The PDK used here is ASAP7 with modified .lib files: the timing, capacitance and power values were changed, while the .lef, .gds and wire RC files are unchanged. All results below are for the modified .lib, and differ from what the original PDK gives.

[config.mk]
export PLATFORM = asap7
export DESIGN_NAME = serial_pair_tx
export DESIGN_NICKNAME = d
export VERILOG_FILES = /design/src/rtl/serial_pair_pkg.sv /design/src/rtl/serial_pair_tx_shifter.sv /design/src/rtl/serial_pair_tx.sv
export SDC_FILE = /design/constraint.sdc
export NUM_CORES = 1
export LEC_CHECK = 0
export BC_NLDM_LIB_FILES = /design/modified/asap7sc7p5t_AO_RVT_FF_nldm_211120.lib /design/modified/asap7sc7p5t_INVBUF_RVT_FF_nldm_220122.lib /design/modified/asap7sc7p5t_OA_RVT_FF_nldm_211120.lib /design/modified/asap7sc7p5t_SIMPLE_RVT_FF_nldm_211120.lib /design/modified/asap7sc7p5t_SEQ_RVT_FF_nldm_220123.lib
export BUFFER_PORTS_ARGS = -buffer_cell BUFx2_ASAP7_75t_R
export CELL_PAD_IN_SITES_DETAIL_PLACEMENT = 0
export CELL_PAD_IN_SITES_GLOBAL_PLACEMENT = 1
export CORE_MARGIN = 2
export CORE_UTILIZATION = 44
export CORNER = BC
export CTS_CLUSTER_DIAMETER = 25
export CTS_CLUSTER_SIZE = 20
export DETAILED_ROUTE_END_ITERATION = 8
export PLACE_DENSITY = 0.92
export SETUP_SLACK_MARGIN = 20.0
export SYNTH_ARGS = -nofsm -noshare
export SYNTH_HDL_FRONTEND = slang
export SYNTH_SLANG_ARGS = --single-unit
[constraint.sdc]
# times in ps, capacitances in fF
create_clock -name clk -period 150 [get_ports clk]
set_input_delay 15 -clock clk [delete_from_list [all_inputs] [get_ports clk]]
set_output_delay 15 -clock clk [all_outputs]
set_load 3 [all_outputs]
[src/rtl/serial_pair_pkg.sv]
// Shared types and sizing helpers for the serial A/B pair transmitter.
package serial_pair_pkg;

   typedef enum logic [1:0] {
      S_IDLE  = 2'd0,
      S_SHIFT = 2'd1,
      S_GAP   = 2'd2
   } state_e;

   localparam int FS_W = 8;

   // Counter width for values 0..n-1, never narrower than one bit.
   function automatic int cnt_w(input int n);
      return (n <= 1) ? 1 : $clog2(n);
   endfunction

endpackage

[src/rtl/serial_pair_tx_shifter.sv]
// Two-lane parallel-in/serial-out register, LSB first.
module pair_shifter
   import serial_pair_pkg::*;
#(
   parameter int WIDTH = 8
) (
   input  logic             clk,
   input  logic             reset,
   input  logic             load_i,
   input  logic             shift_i,
   input  logic [WIDTH-1:0] a_word_i,
   input  logic [WIDTH-1:0] b_word_i,
   output logic             a_o,
   output logic             b_o
);

   logic [WIDTH-1:0] a_q;
   logic [WIDTH-1:0] b_q;

   // Load wins so a back-to-back frame can start on the last bit.
   always_ff @(posedge clk or negedge reset) begin
      if (!reset) begin
         a_q <= '0;
         b_q <= '0;
      end else if (load_i) begin
         a_q <= a_word_i;
         b_q <= b_word_i;
      end else if (shift_i) begin
         a_q <= a_q >> 1;
         b_q <= b_q >> 1;
      end
   end

   assign a_o = a_q[0];
   assign b_o = b_q[0];

endmodule

[src/rtl/serial_pair_tx.sv]
// Word-pair to serial A/B transmitter with frame markers,
// optional inter-frame gap and a wrapping frame counter.
module serial_pair_tx
   import serial_pair_pkg::*;
#(
   parameter int WIDTH = 8,
   parameter int GAP   = 0
) (
   input  logic             clk,
   input  logic             reset,
   input  logic             in_valid,
   output logic             in_ready,
   input  logic [WIDTH-1:0] a_word,
   input  logic [WIDTH-1:0] b_word,
   output logic             A,
   output logic             B,
   output logic             bit_valid,
   output logic             first,
   output logic             last,
   output logic [FS_W-1:0]  frames_sent
);

   localparam int CNT_W = cnt_w(WIDTH);
   localparam int GAP_W = cnt_w(GAP);

   state_e            state_q;
   logic [CNT_W-1:0]  cnt_q;
   logic [GAP_W-1:0]  gap_q;
   logic [FS_W-1:0]   frames_q;

   logic last_bit;
   logic gap_end;
   logic xfer;
   logic sh_a;
   logic sh_b;

   assign last_bit = (state_q == S_SHIFT) &&
                     (cnt_q == CNT_W'(WIDTH - 1));
   assign gap_end  = (state_q == S_GAP) &&
                     (gap_q == GAP_W'(GAP - 1));

   // Ready is a pure function of registered state.
   assign in_ready = (state_q == S_IDLE) ||
                     (last_bit && (GAP == 0)) ||
                     gap_end;
   assign xfer     = in_valid && in_ready;

   always_ff @(posedge clk or negedge reset) begin
      if (!reset) begin
         state_q  <= S_IDLE;
         cnt_q    <= '0;
         gap_q    <= '0;
         frames_q <= '0;
      end else begin
         unique case (state_q)
            S_IDLE: begin
               if (xfer) begin
                  state_q <= S_SHIFT;
                  cnt_q   <= '0;
               end
            end
            S_SHIFT: begin
               if (last_bit) begin
                  frames_q <= frames_q + 1'b1;
                  cnt_q    <= '0;
                  gap_q    <= '0;
                  if (GAP > 0)
                     state_q <= S_GAP;
                  else
                     state_q <= xfer ? S_SHIFT : S_IDLE;
               end else begin
                  cnt_q <= cnt_q + 1'b1;
               end
            end
            S_GAP: begin
               if (gap_end) begin
                  gap_q   <= '0;
                  state_q <= xfer ? S_SHIFT : S_IDLE;
               end else begin
                  gap_q <= gap_q + 1'b1;
               end
            end
            default: state_q <= S_IDLE;
         endcase
      end
   end

   pair_shifter #(.WIDTH(WIDTH)) u_shift (
      .clk      (clk),
      .reset    (reset),
      .load_i   (xfer),
      .shift_i  (bit_valid),
      .a_word_i (a_word),
      .b_word_i (b_word),
      .a_o      (sh_a),
      .b_o      (sh_b)
   );

   assign bit_valid   = (state_q == S_SHIFT);
   assign A           = bit_valid && sh_a;
   assign B           = bit_valid && sh_b;
   assign first       = bit_valid && (cnt_q == '0);
   assign last        = last_bit;
   assign frames_sent = frames_q;

endmodule

[asap7_excerpts/config.mk]
# Some lines of asap7/config.mk
# A value set with ?= is a default, which the design's own settings replace.
export DONT_USE_CELLS          = *x1p*_ASAP7* *xp*_ASAP7*
export DONT_USE_CELLS          += SDF* ICG*
export MIN_ROUTING_LAYER       ?= M2
export MIN_CLK_ROUTING_LAYER   ?= M4
export MAX_ROUTING_LAYER       ?= M7
[asap7_excerpts/tech.lef]
# Some lines of asap7/lef/asap7_tech_1x_201209.lef
LAYER M1
  TYPE ROUTING ;
  DIRECTION VERTICAL ;
  PITCH 0.036 ;
  WIDTH 0.018 ;
END M1
LAYER M2
  TYPE ROUTING ;
  DIRECTION HORIZONTAL ;
  WIDTH 0.018 ;
  PITCH 0.045 0.036 ;
END M2
LAYER M3
  TYPE ROUTING ;
  DIRECTION VERTICAL ;
  PITCH 0.036 ;
  WIDTH 0.018 ;
END M3
LAYER M4
  TYPE ROUTING ;
  DIRECTION HORIZONTAL ;
  PITCH 0.048 ;
  WIDTH 0.024 ;
END M4
LAYER M5
  TYPE ROUTING ;
  DIRECTION VERTICAL ;
  PITCH 0.048 ;
  WIDTH 0.024 ;
END M5
LAYER M6
  TYPE ROUTING ;
  DIRECTION HORIZONTAL ;
  PITCH 0.064 ;
  WIDTH 0.032 ;
END M6
LAYER M7
  TYPE ROUTING ;
  DIRECTION VERTICAL ;
  PITCH 0.064 ;
  WIDTH 0.032 ;
  TYPE ROUTING ;
  DIRECTION VERTICAL ;
END M7
# Some lines of asap7/lef/asap7sc7p5t_28_R_1x_220121a.lef
SITE asap7sc7p5t
  CLASS CORE ;
  SIZE 0.054 BY 0.270 ;
END asap7sc7p5t
[asap7_excerpts/setRC.tcl]
# Some lines of asap7/setRC.tcl
# Resistance in kohm and capacitance in fF, per um of wire. Final timing uses extracted values instead.
set_layer_rc -layer M2 -resistance 4.62311E-02 -capacitance 1.84542E-01
set_layer_rc -layer M3 -resistance 3.63251E-02 -capacitance 1.53955E-01
set_layer_rc -layer M4 -resistance 2.03083E-02 -capacitance 1.89434E-01
set_layer_rc -layer M5 -resistance 1.93005E-02 -capacitance 1.71593E-01
set_layer_rc -layer M6 -resistance 1.18619E-02 -capacitance 1.76146E-01
set_layer_rc -layer M7 -resistance 1.25311E-02 -capacitance 1.47030E-01
set_wire_rc -signal -resistance 3.23151E-02 -capacitance 1.73323E-01
set_wire_rc -clock -resistance 5.13971E-02 -capacitance 1.44549E-01
[asap7_excerpts/modified/cells.lib]
/* modified .lib (not the original values) */
/* An excerpt, not the whole library; the values are the modified ones that the flow read. Cells:
   for some kinds of gate, the type with the most instances after synthesis of run 1. It also covers
   part of the worst setup path after layout of run 1. Some of that path's arcs have their delay
   table, with only the index points near the path's slews and loads. The other tables are samples,
   cut to their first index points. All files have the units and conditions of the first. Other
   cells, attributes and tables are omitted. */
/* /design/modified/asap7sc7p5t_AO_RVT_FF_nldm_211120.lib (modified) */
library (asap7sc7p5t_AO_RVT_FF_nldm_211120) {
  delay_model : table_lookup;
  capacitive_load_unit (1,ff);
  leakage_power_unit : "1pW";
  time_unit : "1ps";
  voltage_unit : "1V";
  nom_voltage : 0.77;
  lu_table_template (delay_template_7x7_x1) {
    variable_1 : input_net_transition;
    variable_2 : total_output_net_capacitance;
  }
  power_lut_template (power_template_7x7_x1) {
    variable_1 : input_transition_time;
    variable_2 : total_output_net_capacitance;
  }
  cell (AO221x2_ASAP7_75t_R) {
    area : 0.16038;
    leakage_power () {
      value : 293.513;
    }
    pin (Y) {
      direction : output;
      function : "(A1 * A2) + (B1 * B2) + (C)";
      timing () {
        related_pin : "A1";
        timing_sense : positive_unate;
        timing_type : combinational;
        cell_rise (delay_template_7x7_x1) {
          index_1 ("5, 10, 20");
          index_2 ("1.44, 2.88, 5.76");
          values ( \
            "21.706, 24.3488, 28.7269", \
            "22.942, 25.5835, 29.9412", \
            "25.5923, 28.2484, 32.5937" \
          );
        }
      }
      internal_power () {
        related_pin : "C";
        when : "(!A1 * !A2 * !B1 * !B2)";
        rise_power (power_template_7x7_x1) {
          index_1 ("5, 10, 20");
          index_2 ("1.44, 2.88, 5.76");
          values ( \
            "0.131997, 0.137036, 0.143324", \
            "0.129311, 0.13388, 0.140209", \
            "0.126262, 0.129935, 0.13282" \
          );
        }
      }
    }
    pin (A1) {
      direction : input;
      capacitance : 0.47155;
      rise_capacitance : 0.465026;
      fall_capacitance : 0.47155;
    }
    pin (A2) {
      direction : input;
      capacitance : 0.440486;
      rise_capacitance : 0.4386;
      fall_capacitance : 0.440486;
    }
    pin (B1) {
      direction : input;
      capacitance : 0.513566;
      rise_capacitance : 0.513487;
      fall_capacitance : 0.513566;
    }
    pin (B2) {
      direction : input;
      capacitance : 0.483418;
      rise_capacitance : 0.483418;
      fall_capacitance : 0.479197;
    }
    pin (C) {
      direction : input;
      capacitance : 0.480598;
      rise_capacitance : 0.474032;
      fall_capacitance : 0.480598;
    }
  }
}
/* /design/modified/asap7sc7p5t_INVBUF_RVT_FF_nldm_220122.lib (modified) */
library (asap7sc7p5t_INVBUF_RVT_FF_nldm_211120) {
  lu_table_template (delay_template_7x7_x1) {
    variable_1 : input_net_transition;
    variable_2 : total_output_net_capacitance;
  }
  cell (BUFx2_ASAP7_75t_R) {
    area : 0.0729;
    leakage_power () {
      value : 112.202;
    }
    pin (Y) {
      direction : output;
      function : "A";
      timing () {
        related_pin : "A";
        timing_sense : positive_unate;
        timing_type : combinational;
        cell_fall (delay_template_7x7_x1) {
          index_1 ("5, 10, 20");
          index_2 ("2.88, 5.76, 11.52");
          values ( \
            "9.3633, 11.6526, 15.8178", \
            "10.3471, 12.6188, 16.7827", \
            "12.2276, 14.501, 18.6396" \
          );
        }
      }
    }
    pin (A) {
      direction : input;
      capacitance : 0.767466;
      rise_capacitance : 0.767466;
      fall_capacitance : 0.767019;
    }
  }
  cell (INVx1_ASAP7_75t_R) {
    area : 0.04374;
    leakage_power () {
      value : 44.6842;
    }
    pin (Y) {
      direction : output;
      function : "!A";
      timing () {
        related_pin : "A";
        timing_sense : negative_unate;
        timing_type : combinational;
        cell_rise (delay_template_7x7_x1) {
          index_1 ("5, 10");
          index_2 ("0.72, 1.44, 2.88");
          values ( \
            "3.80956, 5.2581, 8.09456", \
            "4.89367, 6.49158, 9.31527" \
          );
        }
      }
    }
    pin (A) {
      direction : input;
      capacitance : 0.923017;
      rise_capacitance : 0.922965;
      fall_capacitance : 0.923017;
    }
  }
}
/* /design/modified/asap7sc7p5t_OA_RVT_FF_nldm_211120.lib (modified) */
library (asap7sc7p5t_OA_RVT_FF_nldm_211120) {
  lu_table_template (delay_template_7x7_x1) {
    variable_1 : input_net_transition;
    variable_2 : total_output_net_capacitance;
  }
  cell (OAI21x1_ASAP7_75t_R) {
    area : 0.11664;
    leakage_power () {
      value : 157.508;
    }
    pin (Y) {
      direction : output;
      function : "(!A1 * !A2) + (!B)";
      timing () {
        related_pin : "A1";
        timing_sense : negative_unate;
        timing_type : combinational;
        cell_rise (delay_template_7x7_x1) {
          index_1 ("5, 10");
          index_2 ("0.72, 1.44");
          values ( \
            "6.93793, 8.68144", \
            "8.30786, 10.024" \
          );
        }
      }
    }
    pin (A1) {
      direction : input;
      capacitance : 1.12768;
      rise_capacitance : 1.12768;
      fall_capacitance : 1.11468;
    }
    pin (A2) {
      direction : input;
      capacitance : 0.981817;
      rise_capacitance : 0.980625;
      fall_capacitance : 0.981817;
    }
    pin (B) {
      direction : input;
      capacitance : 1.25479;
      rise_capacitance : 1.25423;
      fall_capacitance : 1.25479;
    }
  }
}
/* /design/modified/asap7sc7p5t_SIMPLE_RVT_FF_nldm_211120.lib (modified) */
library (asap7sc7p5t_SIMPLE_RVT_FF_nldm_250407) {
  lu_table_template (delay_template_7x7) {
    variable_1 : input_net_transition;
    variable_2 : total_output_net_capacitance;
  }
  power_lut_template (power_template_7x7) {
    variable_1 : input_transition_time;
    variable_2 : total_output_net_capacitance;
  }
  cell (AND3x1_ASAP7_75t_R) {
    area : 0.08748;
    cell_leakage_power : 133.478;
    leakage_power () {
      value : 133.478;
    }
    pin (Y) {
      direction : output;
      function : "(A * B * C)";
      timing () {
        related_pin : "A";
        timing_sense : positive_unate;
        timing_type : combinational;
        cell_rise (delay_template_7x7) {
          index_1 ("5, 10, 20");
          index_2 ("0.72, 1.44, 2.88");
          values ( \
            "13.3086, 15.4715, 19.1649", \
            "14.3695, 16.5205, 20.2082", \
            "16.4727, 18.6349, 22.3342" \
          );
        }
      }
      internal_power () {
        related_pin : "C";
        rise_power (power_template_7x7) {
          index_1 ("5, 10");
          index_2 ("0.72, 1.44");
          values ( \
            "0.228139, 0.234334", \
            "0.221412, 0.22754" \
          );
        }
      }
    }
    pin (A) {
      direction : input;
      capacitance : 0.888518;
      rise_capacitance : 0.887294;
      fall_capacitance : 0.888518;
    }
    pin (B) {
      direction : input;
      capacitance : 0.832928;
      rise_capacitance : 0.832928;
      fall_capacitance : 0.817735;
    }
    pin (C) {
      direction : input;
      capacitance : 0.877767;
      rise_capacitance : 0.877767;
      fall_capacitance : 0.86153;
    }
  }
  cell (NAND2x1_ASAP7_75t_R) {
    area : 0.08748;
    cell_leakage_power : 147.506;
    leakage_power () {
      value : 147.506;
    }
    pin (Y) {
      direction : output;
      function : "(!A) + (!B)";
      timing () {
        related_pin : "A";
        timing_sense : negative_unate;
        timing_type : combinational;
        cell_rise (delay_template_7x7) {
          index_1 ("5, 10");
          index_2 ("0.72, 1.44");
          values ( \
            "4.57541, 5.75675", \
            "5.54245, 6.73084" \
          );
        }
      }
    }
    pin (A) {
      direction : input;
      capacitance : 1.28399;
      rise_capacitance : 1.28399;
      fall_capacitance : 1.24392;
    }
    pin (B) {
      direction : input;
      capacitance : 1.28585;
      rise_capacitance : 1.28394;
      fall_capacitance : 1.28585;
    }
  }
  cell (NOR2x1_ASAP7_75t_R) {
    area : 0.08748;
    cell_leakage_power : 95.4156;
    leakage_power () {
      value : 95.4156;
    }
    pin (Y) {
      direction : output;
      function : "(!A * !B)";
    }
    pin (A) {
      direction : input;
      capacitance : 1.40538;
      rise_capacitance : 1.35805;
      fall_capacitance : 1.40538;
    }
    pin (B) {
      direction : input;
      capacitance : 1.42441;
      rise_capacitance : 1.42441;
      fall_capacitance : 1.42188;
    }
  }
  cell (NOR3x2_ASAP7_75t_R) {
    area : 0.2916;
    pin (Y) {
      direction : output;
      function : "(!A * !B * !C)";
      timing () {
        related_pin : "B";
        timing_sense : negative_unate;
        timing_type : combinational;
        cell_fall (delay_template_7x7) {
          index_1 ("20, 40, 80, 160");
          index_2 ("2.88, 5.76, 11.52");
          values ( \
            "12.0939, 15.1725, 20.896", \
            "15.4899, 19.4811, 26.0233", \
            "20.224, 25.3031, 33.814", \
            "26.8001, 33.415, 44.4907" \
          );
        }
      }
    }
    pin (A) {
      direction : input;
      capacitance : 3.74161;
      rise_capacitance : 3.74161;
      fall_capacitance : 3.72804;
    }
    pin (B) {
      direction : input;
      capacitance : 3.65772;
      rise_capacitance : 3.52981;
      fall_capacitance : 3.65772;
    }
    pin (C) {
      direction : input;
      capacitance : 3.39513;
      rise_capacitance : 3.25715;
      fall_capacitance : 3.39513;
    }
  }
  cell (OR2x4_ASAP7_75t_R) {
    area : 0.11664;
    pin (Y) {
      direction : output;
      function : "(A) + (B)";
      timing () {
        related_pin : "B";
        timing_sense : positive_unate;
        timing_type : combinational;
        cell_fall (delay_template_7x7) {
          index_1 ("10, 20, 40, 80");
          index_2 ("2.88, 5.76, 11.52");
          values ( \
            "13.4214, 15.0006, 17.5642", \
            "15.1524, 16.7269, 19.2979", \
            "18.439, 20.0146, 22.5766", \
            "23.1815, 24.8419, 27.4869" \
          );
        }
      }
    }
    pin (A) {
      direction : input;
      capacitance : 0.767841;
      rise_capacitance : 0.751451;
      fall_capacitance : 0.767841;
    }
    pin (B) {
      direction : input;
      capacitance : 0.766377;
      rise_capacitance : 0.766377;
      fall_capacitance : 0.765606;
    }
  }
  cell (OR3x1_ASAP7_75t_R) {
    area : 0.08748;
    cell_leakage_power : 100.473;
    leakage_power () {
      value : 100.473;
    }
    pin (Y) {
      direction : output;
      function : "(A) + (B) + (C)";
    }
    pin (A) {
      direction : input;
      capacitance : 0.875951;
      rise_capacitance : 0.875951;
      fall_capacitance : 0.874306;
    }
    pin (B) {
      direction : input;
      capacitance : 0.821671;
      rise_capacitance : 0.805956;
      fall_capacitance : 0.821671;
    }
    pin (C) {
      direction : input;
      capacitance : 0.865999;
      rise_capacitance : 0.848438;
      fall_capacitance : 0.865999;
    }
  }
  cell (TIEHIx1_ASAP7_75t_R) {
    area : 0.04374;
    cell_leakage_power : 1.83347;
    leakage_power () {
      value : 1.83347;
    }
    pin (H) {
      direction : output;
      function : "1";
    }
  }
  cell (XNOR2x2_ASAP7_75t_R) {
    area : 0.16038;
    cell_leakage_power : 395.174;
    leakage_power () {
      value : 395.174;
    }
    pin (Y) {
      direction : output;
      function : "(A * B) + (!A * !B)";
      timing () {
        related_pin : "A";
        timing_sense : non_unate;
        timing_type : combinational;
        cell_rise (delay_template_7x7) {
          index_1 ("5, 10");
          index_2 ("1.44, 2.88, 5.76");
          values ( \
            "12.4412, 13.8016, 16.2441", \
            "13.1344, 14.4981, 16.9381" \
          );
        }
      }
    }
    pin (A) {
      direction : input;
      capacitance : 1.04977;
      rise_capacitance : 1.04356;
      fall_capacitance : 1.04977;
    }
    pin (B) {
      direction : input;
      capacitance : 0.98391;
      rise_capacitance : 0.98391;
      fall_capacitance : 0.89067;
    }
  }
}
/* /design/modified/asap7sc7p5t_SEQ_RVT_FF_nldm_220123.lib (modified) */
library (asap7sc7p5t_SEQ_RVT_FF_nldm_220123) {
  lu_table_template (delay_template_7x7) {
    variable_1 : input_net_transition;
    variable_2 : total_output_net_capacitance;
  }
  power_lut_template (passive_power_template_7x1) {
    variable_1 : input_transition_time;
  }
  cell (DFFASRHQNx1_ASAP7_75t_R) {
    area : 0.37908;
    leakage_power () {
      value : 320.327;
    }
    pin (QN) {
      direction : output;
      function : "IQN";
      timing () {
        related_pin : "CLK";
        timing_sense : non_unate;
        timing_type : rising_edge;
        cell_rise (delay_template_7x7) {
          index_1 ("10, 20");
          index_2 ("5.76, 11.52, 23.04");
          values ( \
            "37.9562, 48.8462, 69.1198", \
            "39.7453, 50.6312, 70.9051" \
          );
        }
      }
    }
    pin (CLK) {
      direction : input;
      capacitance : 0.447805;
      rise_capacitance : 0.447805;
      fall_capacitance : 0.447633;
      internal_power () {
        when : "(!D * !RESETN * !SETN * !QN)";
        rise_power (passive_power_template_7x1) {
          index_1 ("5, 10");
          values ( \
            "0.2007, 0.197796" \
          );
        }
      }
    }
    pin (D) {
      direction : input;
      capacitance : 0.554852;
      rise_capacitance : 0.554852;
      fall_capacitance : 0.552255;
    }
    pin (RESETN) {
      direction : input;
      capacitance : 0.714589;
      rise_capacitance : 0.714589;
      fall_capacitance : 0.71227;
    }
    pin (SETN) {
      direction : input;
      capacitance : 1.03637;
      rise_capacitance : 1.03428;
      fall_capacitance : 1.03637;
    }
    ff (IQN,IQNN) {
      clear : "!SETN";
      clocked_on : "CLK";
      next_state : "!D";
      preset : "!RESETN";
    }
  }
}
(results with the modified .lib)
After elaboration in Yosys (flattened, before gate mapping)

Cells that the tools add are included.

Add/subtract/negate cells: 3
$mul: 0
Div/mod/pow operators: 0
Magnitude comparators: 0
Equal/unequal tests: 6
Shift operators: 0
Multiplexer cells: 15
Bitwise logic cells: 0
Reduce and logical (&&, ||, !) cells: 17

Operators by type and width:

| operator                                             | number |
|---|---|
| 2-to-1 mux 8 bit                                     | 4 |
| adder 8 x 1 -> 8 bit (second input constant)         | 1 |
| logical AND 1 bit                                    | 6 |
| 2-to-1 mux 2 bit                                     | 3 |
| 2-to-1 mux 3 bit                                     | 2 |
| one-hot mux 2 bit (3 select lines)                   | 1 |
| one-hot mux 3 bit (2 select lines)                   | 1 |
| AND reduction 2 bit                                  | 3 |
| nonzero test 2 bit                                   | 3 |
| != test 2 bit (second input constant)                | 2 |
| adder 3 x 1 -> 3 bit (second input constant)         | 1 |
| equality test 3 bit (second input constant)          | 1 |
| zero test 3 bit                                      | 1 |
| 2-to-1 mux 1 bit                                     | 3 |
| AND reduction 3 bit                                  | 1 |
| equality test 2 x 1 -> 1 bit (second input constant) | 1 |
| equality test 2 bit (second input constant)          | 1 |
| zero test 2 bit                                      | 1 |
| logical OR 1 bit                                     | 2 |
| != test 2 x 1 -> 1 bit (second input constant)       | 1 |
| one-hot mux 1 bit (2 select lines)                   | 1 |
| adder 1 bit (second input constant)                  | 1 |

Register bits: 30
Bits in latches: 0
RAM bits: 0
Bits in read-only memories: 0
Output and inout bits: 14
Word-level logic and storage cells: 47
Memories: 0

Longest topological paths before layout

Gate-level depths: netlist of run 1.

Word-level depth: 8
Mapped depth: 4

Hierarchy

A second synthesis of run 1 with hierarchy kept.

Cells, all modules: 142
Area total of the unflattened synthesis: 21.199 µm²

Modules (own cells, without submodules):

| module         | times used | cells each | area an instance (µm²) | seq. area each (µm²) |
|---|---|---|---|---|
| pair_shifter   | 1          | 83         | 11.897                 | 6.065 |
| serial_pair_tx | 1          | 59         | 9.302                  | 4.549 |

Least setup slack after synthesis of run 1

Ideal clock, no wire load.

Path kind: flip-flop to flip-flop
Start: reg cnt_q[0]
End: reg u_shift.a_q[6]
Library setup time: 9.7 ps
Arrival: 106.4 ps
Setup slack: 33.9 ps
Cell stages (with the launch flop): 5
Period minus slack after synthesis: 116.1 ps
Cells stage by stage: DFFASRHQNx1 NOR3x2 OA21x2 BUFx6f AO221x2

Longest elaborated chain between the ends: 6
Elaborated cells on any way between the ends: 7

RTL lines:

| element                                                | line                         | text |
|---|---|---|
| from (decl)                                            | serial_pair_tx.sv:27         | `logic [CNT_W-1:0] cnt_q;` |
| from (signal assigned)                                 | serial_pair_tx.sv:72         | `cnt_q <= cnt_q + 1'b1;` |
| equality test 3 bit *                                  | serial_pair_tx.sv:38         | `(cnt_q == CNT_W'(WIDTH - 1));` |
| logical AND 1 bit *                                    | serial_pair_tx.sv:37         | `assign last_bit = (state_q == S_SHIFT) &&` |
| logical OR 1 bit *                                     | serial_pair_tx.sv:43         | `assign in_ready = (state_q == S_IDLE) \|\|` |
| logical OR 1 bit *                                     | serial_pair_tx.sv:44         | `(last_bit && (GAP == 0)) \|\|` |
| logical AND 1 bit *                                    | serial_pair_tx.sv:46         | `assign xfer = in_valid && in_ready;` |
| 2-to-1 mux 8 bit or nonzero test 2 bit (tied branches) | -                            |  |
| to (signal assigned)                                   | serial_pair_tx_shifter.sv:26 | `a_q <= a_word_i;` |
| to (signal assigned)                                   | serial_pair_tx_shifter.sv:29 | `a_q <= a_q >> 1;` |
| to (decl)                                              | serial_pair_tx_shifter.sv:17 | `logic [WIDTH-1:0] a_q;` |

Every way passes the cells marked *; elsewhere a longest branch is shown, timed or not.
A chain may end at the register's enable or synchronous reset.

Worst setup path after layout of run 1

Start: reg cnt_q[0]
End: out in_ready

Longest elaborated chain between the ends: 4

RTL lines:

| element             | line                 | text |
|---|---|---|
| equality test 3 bit | serial_pair_tx.sv:38 |  |
| logical AND 1 bit   | serial_pair_tx.sv:37 |  |
| logical OR 1 bit    | serial_pair_tx.sv:43 |  |
| logical OR 1 bit    | serial_pair_tx.sv:44 |  |
| to (decl)           | serial_pair_tx.sv:12 | `output logic in_ready,` |

Every way passes these cells.

The excerpt's cells in the synthesized netlist of run 1

Cells by type:

| cell type                     | number | area (µm²) |
|---|---|---|
| DFFASRHQNx1                   | 28     | 10.614 |
| INVx1                         | 28     | 1.225 |
| AND3x1                        | 15     | 1.312 |
| AO221x2                       | 14     | 2.245 |
| XNOR2x2                       | 8      | 1.283 |
| BUFx2                         | 5      | 0.364 |
| OR3x1                         | 4      | 0.350 |
| NAND2x1                       | 3      | 0.262 |
| OAI21x1                       | 2      | 0.233 |
| NOR2x1                        | 2      | 0.175 |
| NOR3x2                        | 1      | 0.292 |
| OR2x4                         | 1      | 0.117 |
| TIEHIx1                       | 1      | 0.044 |
| types not in the excerpt (10) | 15     | 1.633 |
| all cells                     | 127    | 20.150 |

Cell delays on the worst setup path of the routed design of run 1

Extracted parasitics: loads include the wires, and delays are computed at the effective capacitance, not at the whole load.

Path kind: flip-flop to output port
Launch clock arrival: 22.5 ps

Arcs:

| cell type   | arc       | edge in and out | wire delay to the input (ps) | input slew (ps) | output load (fF) | arc delay (ps) | arrival at the output (ps) |
|---|---|---|---|---|---|---|---|
| DFFASRHQNx1 | CLK to QN | rise to rise    | 0.0                          | 19.3            | 8.54             | 44.6           | 67.1 |
| NOR3x2      | B to Y    | rise to fall    | 0.5                          | 40.9            | 5.31             | 18.8           | 86.3 |
| OR2x4       | B to Y    | fall to fall    | 0.7                          | 22.6            | 2.25             | 15.2           | 102.2 |
| BUFx2       | A to Y    | fall to fall    | 0.1                          | 5.5             | 3.20             | 9.5            | 111.9 |

Arrival: 112.2 ps
Data required time: 135.0 ps
Setup slack: 22.8 ps

(results with the modified .lib)
==> flow_metrics.env, run 1 <==
export IMPL_wl_m2_um=147
export IMPL_insertion_delay_ps=23
export IMPL_drt_iter0_markers=70
export IMPL_grt_pass1_vias=1376
export IMPL_dr_pass1_iters=2
export IMPL_grt_pass1_wl_um=656
export IMPL_peakVddDrop_uv=6940
export IMPL_leakagePower_nw=20.4
export IMPL_ctsResizeCount=0
export IMPL_m4_length_um=40
export IMPL_worst_pin_slew_ps=86.7
export IMPL_cts_tree="done"
export IMPL_power_switching_mw=0.476
export IMPL_intPower_mw=0.461
export IMPL_start_kind="flop"
export IMPL_yosys_area_top_type_share_pct=52.7
export IMPL_drc=0
export IMPL_m3_length_um=183
export IMPL_maxCapViolCount=0
export IMPL_setup_viol=0
export IMPL_synth_xor_area_share_pct=6.37
export IMPL_postRouteAntennaNets=0
export IMPL_setup_ws_ps=22.8
export IMPL_yosysUniqueCellTypes=23
export IMPL_endpoint_kind="output pin"
export IMPL_grt_max_degree=29
export IMPL_p_per_area_mw_per_mm2=36700
export IMPL_finalCriticalPeriod_ps=127
export IMPL_dp_hpwl_um=299
export IMPL_p_comb_share_pct=51.9
export IMPL_portBuffers=32
export IMPL_synth_compound_area_share_pct=15.5
export IMPL_viasPerCell=5.95
export IMPL_syn_avg_cell_area_um2=0.159
export IMPL_worstHoldPathType="in2reg"
export IMPL_synth_comb_area_leader="simple AND/OR/NAND/NOR gates"
export IMPL_seq_area_um2=10.6
export IMPL_finalWirelength_um=398
export IMPL_area_delta_synth_final_pct=26.8
export IMPL_cts_buffers=3
export IMPL_cp_required_ps=135
export IMPL_grt_total_usage_pct=4.38
export IMPL_io_pins=33
export IMPL_nets=212
export IMPL_initial_utilization_pct=46.4
export IMPL_yosys_area_top_type="DFFASRHQNx1"
export IMPL_critPathMaxStageDelay_ps=45
export IMPL_detail_route_wl_per_cell_um=1.66
export IMPL_maxSlewHeadroom_pct=72.9
export IMPL_hold_viol=0
export IMPL_multi_input_area_um2=7.76
export IMPL_place_ws_ps=19.3
export IMPL_seq_area_frac_synth_pct=52.7
export IMPL_netSwitchingFraction_pct=50.8
export IMPL_cp_arrival_ps=112
export IMPL_rsz0062_at_grt="false"
export IMPL_netlist_instances=127
export IMPL_grt_ovfl_total=0
export IMPL_cts_sinks=28
export IMPL_p_total_mw=0.936
export IMPL_clock_power_share_pct=10.6
export IMPL_ys_ff_latch=28
export IMPL_cp_buffers_inverters=1
export IMPL_cts_root_buf="BUFx2"
export IMPL_fp_dieW_um=10.8
export IMPL_seq_power_share_pct=37.5
export IMPL_clock_path_buffers=2
export IMPL_yosys_area_share_simple_pct=16.6
export IMPL_status="finished, final reports clean"
export IMPL_vias=1427
export IMPL_yosys_top_cells_area="DFFASRHQNx1, AO221x2, AND3x1"
export IMPL_setup_tns_ps=0
export IMPL_syn_cell_area_um2=20.2
export IMPL_layout_drive_gt1_share_pct=38.0
export IMPL_fillers=256
export IMPL_antenna_cells=0
export IMPL_crit_slowest_cell="DFFASRHQNx1"
export IMPL_post_route_period_util_pct=84.8
export IMPL_rows=24
export IMPL_cpLargestDelayFamily="flip-flops"
export IMPL_slew_viol_final=0
export IMPL_core_area_um2=43.4
export IMPL_die_y_um=10.8
export IMPL_yosysWarnings=1
export IMPL_cp_cell_sequence="NOR3x2 -> OR2x4 -> BUFx2"
export IMPL_fmax_ghz=7.86
export IMPL_die_area_um2=116
export IMPL_htreeDepth=1
export IMPL_skew_ps=2.29
export IMPL_place_gp_congestion=0.535
export IMPL_path_class="reg2out"
export IMPL_crit_fanout=7
export IMPL_path_clk_slew_ps=20
export IMPL_synth_fa_ha_area_share_pct=0
## placed cells by master, fill, tap and decap left out, drive strengths merged
cell | netlist | final
AND2 | 1 | 1
AND3 | 15 | 15
AND4 | 1 | 1
AO21 | 1 | 1
AO221 | 14 | 14
AO32 | 2 | 2
AOI21 | 1 | 1
BUF | 6 | 43
DFFASRHQN | 28 | 28
INV | 28 | 29
NAND2 | 3 | 3
NOR2 | 2 | 2
NOR3 | 1 | 1
OA21 | 2 | 2
OAI21 | 2 | 2
OR2 | 1 | 1
OR3 | 5 | 5
OR4 | 3 | 3
OR5 | 2 | 2
TIEHI | 1 | 28
XNOR2 | 8 | 8
## cells in the mapped netlist
cell type and count:
OAI21x1 2, AND3x1 15, NAND2x1 3, OR2x4 1, OA21x2 2, AND2x2 1
BUFx2 5, AO221x2 14, INVx1 28, AO21x1 1, BUFx6f 1, NOR3x2 1
OR4x1 3, AOI21x1 1, TIEHIx1 1, OR3x1 4, AO32x1 2, DFFASRHQNx1 28
NOR2x1 2, XNOR2x2 8, AND4x2 1, OR3x2 1, OR5x1 2
## final cells by class
| type | instances | area share, % |
|---|---|---|
| clock buffer | 3 | 0.856 |
| clock inverter | 1 | 0.228 |
| inverter | 28 | 4.79 |
| multi-input combinational | 64 | 30.4 |
| sequential | 28 | 41.6 |
| tap | 48 | 5.48 |
| tie | 28 | 4.79 |
| timing repair buffer | 40 | 11.9 |
## per-layer routing
metal  vias to the layer above  track usage (%)  share of wire [%]
M1                         535                -                  -
M2                         776             9.71                 37
M3                          97             8.23                 46
M4                          19             1.25                 10
M5                           0             2.27                6.5
M6                           0                0                  0
M7                           -                0                  0
## worst paths after layout
check / from / endpoint / slack, ps / cells past startpoint
worst min register to register: frames_sent[7] / frames_sent[7] / 35 / 2
max in group asynchronous: reset / u_shift.a_q[4] / 131 / 2
min in group asynchronous: reset / u_shift.a_q[1] / 6 / 2
worst max register to register: cnt_q[0] / u_shift.b_q[4] / 24 / 3
worst max-delay path: cnt_q[0] / in_ready / 23 / 3
worst min-delay path: in_valid / cnt_q[2] / 2 / 3
## metrics by stage
stage	hold WS, ps	instances	instance area (um2)	utilization, %
CTS	0.956	240	25.5	58.9
global route	1.38	240	25.5	58.9
detailed placement	24.3	230	24.7	57.0
floorplan	3.84	154	21.3	-
finish	1.83	240	25.5	58.9
global placement	23.7	230	24.7	57.0
## power by group through the flow
stage,combinational [mW],sequential (mW),clock [mW]
6_report,0.486,0.351,0.0997
5_1_grt,0.515,0.359,0.108
4_1_cts,0.490,0.351,0.102
3_5_place_dp,0.461,0.363,0
3_3_place_gp,0.454,0.361,0
2_1_floorplan,0.391,0.344,0
## worst min-delay path, cell delays in order
cell and delay (ps):
BUFx2 9, OR3x1 7, NAND2x1 3
## registers in the layout, summed over array words and instances (netlist names)
register	count
u_shift.b_q	8
frames_sent	8
u_shift.a_q	8
cnt_q	3
state_q	1
## cells by family after synthesis
family	after synthesis
AO/OA/AOI/OAI	22
XOR/XNOR	8
buffers and inverters	34
flip-flops	28
other	1
AND/OR/NAND/NOR	34
## timing repair
| action | CTS | global route |
|---|---|---|
| setup buffers | 3 | 0 |
| hold buffers | 3 | 0 |
| endpoints found under the setup margin | 16 | 0 |
| endpoints found under the hold margin | 6 | 0 |
No activity file was read; power rests on OpenSTA's default activity.
==> inputs of run 2 (changes only) <==
--- a/config.mk
+++ b/config.mk
@@ -10,12 +10,12 @@
 export CELL_PAD_IN_SITES_DETAIL_PLACEMENT = 0
 export CELL_PAD_IN_SITES_GLOBAL_PLACEMENT = 1
 export CORE_MARGIN = 2
-export CORE_UTILIZATION = 44
+export CORE_UTILIZATION = 40
 export CORNER = BC
 export CTS_CLUSTER_DIAMETER = 25
 export CTS_CLUSTER_SIZE = 20
 export DETAILED_ROUTE_END_ITERATION = 8
-export PLACE_DENSITY = 0.92
+export PLACE_DENSITY = 0.89
 export SETUP_SLACK_MARGIN = 20.0
 export SYNTH_ARGS = -nofsm -noshare
 export SYNTH_HDL_FRONTEND = slang
==> constraint.sdc (replaced) <==
# times in ps, capacitances in fF
create_clock -name clk -period 110 [get_ports clk]
set_input_delay 11 -clock clk [delete_from_list [all_inputs] [get_ports clk]]
set_output_delay 11 -clock clk [all_outputs]
set_load 3 [all_outputs]
(results with the modified .lib)
==> run 2 against run 1 <==
- the flow now finishes with violations (negative setup slack)
- worst setup slack worse by 27 ps
- cell count is 13% higher
- clock skew is 0.072 ps lower
- via count is 12% higher
- sequential power is 15% higher
- register-to-register slack worse by 28 ps
- flip-flop and latch count stayed put
- global-route usage is 0.051 points higher
- worst hold slack worse by 0.86 ps
- die area is 6.2% higher
- largest cell class unchanged
- highest routed layer unchanged
==> flow_metrics.env, run 2 (synthesis results as in run 1) <==
export IMPL_status="complete, but fails checks"
export IMPL_failed_checks="negative setup slack"
export IMPL_rsz0062_at_grt="true"
export IMPL_fillers=223
export IMPL_wl_m2_um=159
export IMPL_cp_arrival_ps=104
export IMPL_m4_length_um=33
export IMPL_post_route_period_util_pct=104
export IMPL_fp_dieW_um=11.1
export IMPL_io_pins=33
export IMPL_place_gp_congestion=0.529
export IMPL_drt_iter0_markers=36
export IMPL_nets=240
export IMPL_cts_tree="done"
export IMPL_vias=1596
export IMPL_slew_viol_final=0
export IMPL_skew_ps=2.22
export IMPL_rows=25
export IMPL_start_kind="flop"
export IMPL_die_area_um2=123
export IMPL_final_cell_mix="BUFx2, DFFASRHQNx1, TIEHIx1, BUFx3, INVx1"
export IMPL_cts_sinks=28
export IMPL_endpoint_kind="output pin"
export IMPL_cp_required_ps=99
export IMPL_initial_utilization_pct=42.5
export IMPL_peakVddDrop_uv=11500
export IMPL_place_ws_ps=0.230
export IMPL_htreeDepth=1
export IMPL_r2r_cells=4
export IMPL_leakagePower_nw=25.8
export IMPL_maxSlewHeadroom_pct=83.4
export IMPL_clock_path_buffers=2
export IMPL_portBuffers=32
export IMPL_cts_buffers=3
export IMPL_viasPerCell=5.91
export IMPL_fin_hold_ws_ps=0.975
export IMPL_area_delta_synth_final_pct=45.9
export IMPL_grt_max_degree=29
export IMPL_cts_root_buf="BUFx2"
export IMPL_p_per_area_mw_per_mm2=54700
export IMPL_finalWirelength_um=455
export IMPL_m3_length_um=232
export IMPL_detail_route_wl_per_cell_um=1.69
export IMPL_dr_pass1_iters=2
export IMPL_grt_pass1_wl_um=717
export IMPL_grt_ovfl_total=0
export IMPL_maxCapViolCount=0
export IMPL_setup_tns_ps=-51.5
export IMPL_drc=0
export IMPL_core_area_um2=47.4
export IMPL_final_common_cell="BUFx2"
export IMPL_path_clk_slew_ps=19
export IMPL_worstHoldPathType="in2async"
export IMPL_grt_total_usage_pct=4.43
export IMPL_layout_drive_gt1_share_pct=49.1
export IMPL_antenna_cells=0
export IMPL_insertion_delay_ps=22
export IMPL_finalCriticalPeriod_ps=114
export IMPL_fmax_ghz=8.73
export IMPL_grt_pass1_vias=1483
export IMPL_hold_viol=0
export IMPL_crit_fanout=3
export IMPL_setup_viol=19
export IMPL_worst_pin_slew_ps=53.2
export IMPL_dp_hpwl_um=323
export IMPL_path_class="reg2out"
export IMPL_die_y_um=11.1
export IMPL_postRouteAntennaNets=0
export IMPL_setup_ws_ps=-4.50
-- run 2: area by class of cell --
class	count	area, um2	share of cell area [%]
Sequential cell	28	10.6	36.1
Tie cell	28	1.22	4.16
Timing Repair Buffer	68	6.53	22.2
Multi-Input combinational cell	64	8.00	27.2
Inverter	28	1.27	4.31
Tap cell	50	1.46	4.96
Clock buffer	4	0.306	1.04
-- run 2: power by group --
part           switching, mW  internal (mW)  leakage (nW)
sequential            0.0846          0.321          5.14
clock                  0.108         0.0334         0.252
combinational          0.584          0.478          20.4
-- run 2: final timing paths --
check	start	endpoint	slack, ps
setup / recovery	cnt_q[1]	in_ready	-4
hold / removal	reset	u_shift.b_q[2]	1
setup reg to reg	cnt_q[1]	u_shift.b_q[5]	-4
hold reg to reg	frames_sent[7]	frames_sent[7]	35
max in group asynchronous	reset	cnt_q[2]	96
min in group clk	b_word[1]	u_shift.b_q[1]	4
-- run 2: metrics by stage --
step / instance area (um2) / power, mW / std cells / util [%]
after global routing: 29.4 / 1.68 / 270 / 62.1
final: 29.4 / 1.61 / 270 / 62.1
after CTS: 28.5 / 1.53 / 264 / 60.2
after floorplan: 21.4 / 1.01 / 154 / -
after global placement: 25.6 / 1.16 / 240 / 53.9
after detailed placement: 25.6 / 1.18 / 240 / 53.9
-- run 2: per-layer routing --
layer	track usage, %	vias to the layer above	part of all wire [%]
M7	0	-	0
M2	8.93	883	35
M1	-	591	-
M6	0	0	0
M4	1.17	26	7.3
M3	9.11	96	51
M5	2.28	0	6.4
-- run 2: critical path, cell delays in order, from the launching register on --
cell and delay, ps:
DFFASRHQNx1 28, BUFx3 11, NOR3x2 10, BUFx3 11
OR2x6 11, BUFx6f 7
-- run 2: what timing repair did --
action                     CTS  global route
resized for setup           25            11
hold buffers                 4             0
hold endpoints to repair    32             0
setup buffers               16             6
pin swaps                    5            13
setup endpoints to repair   33            34
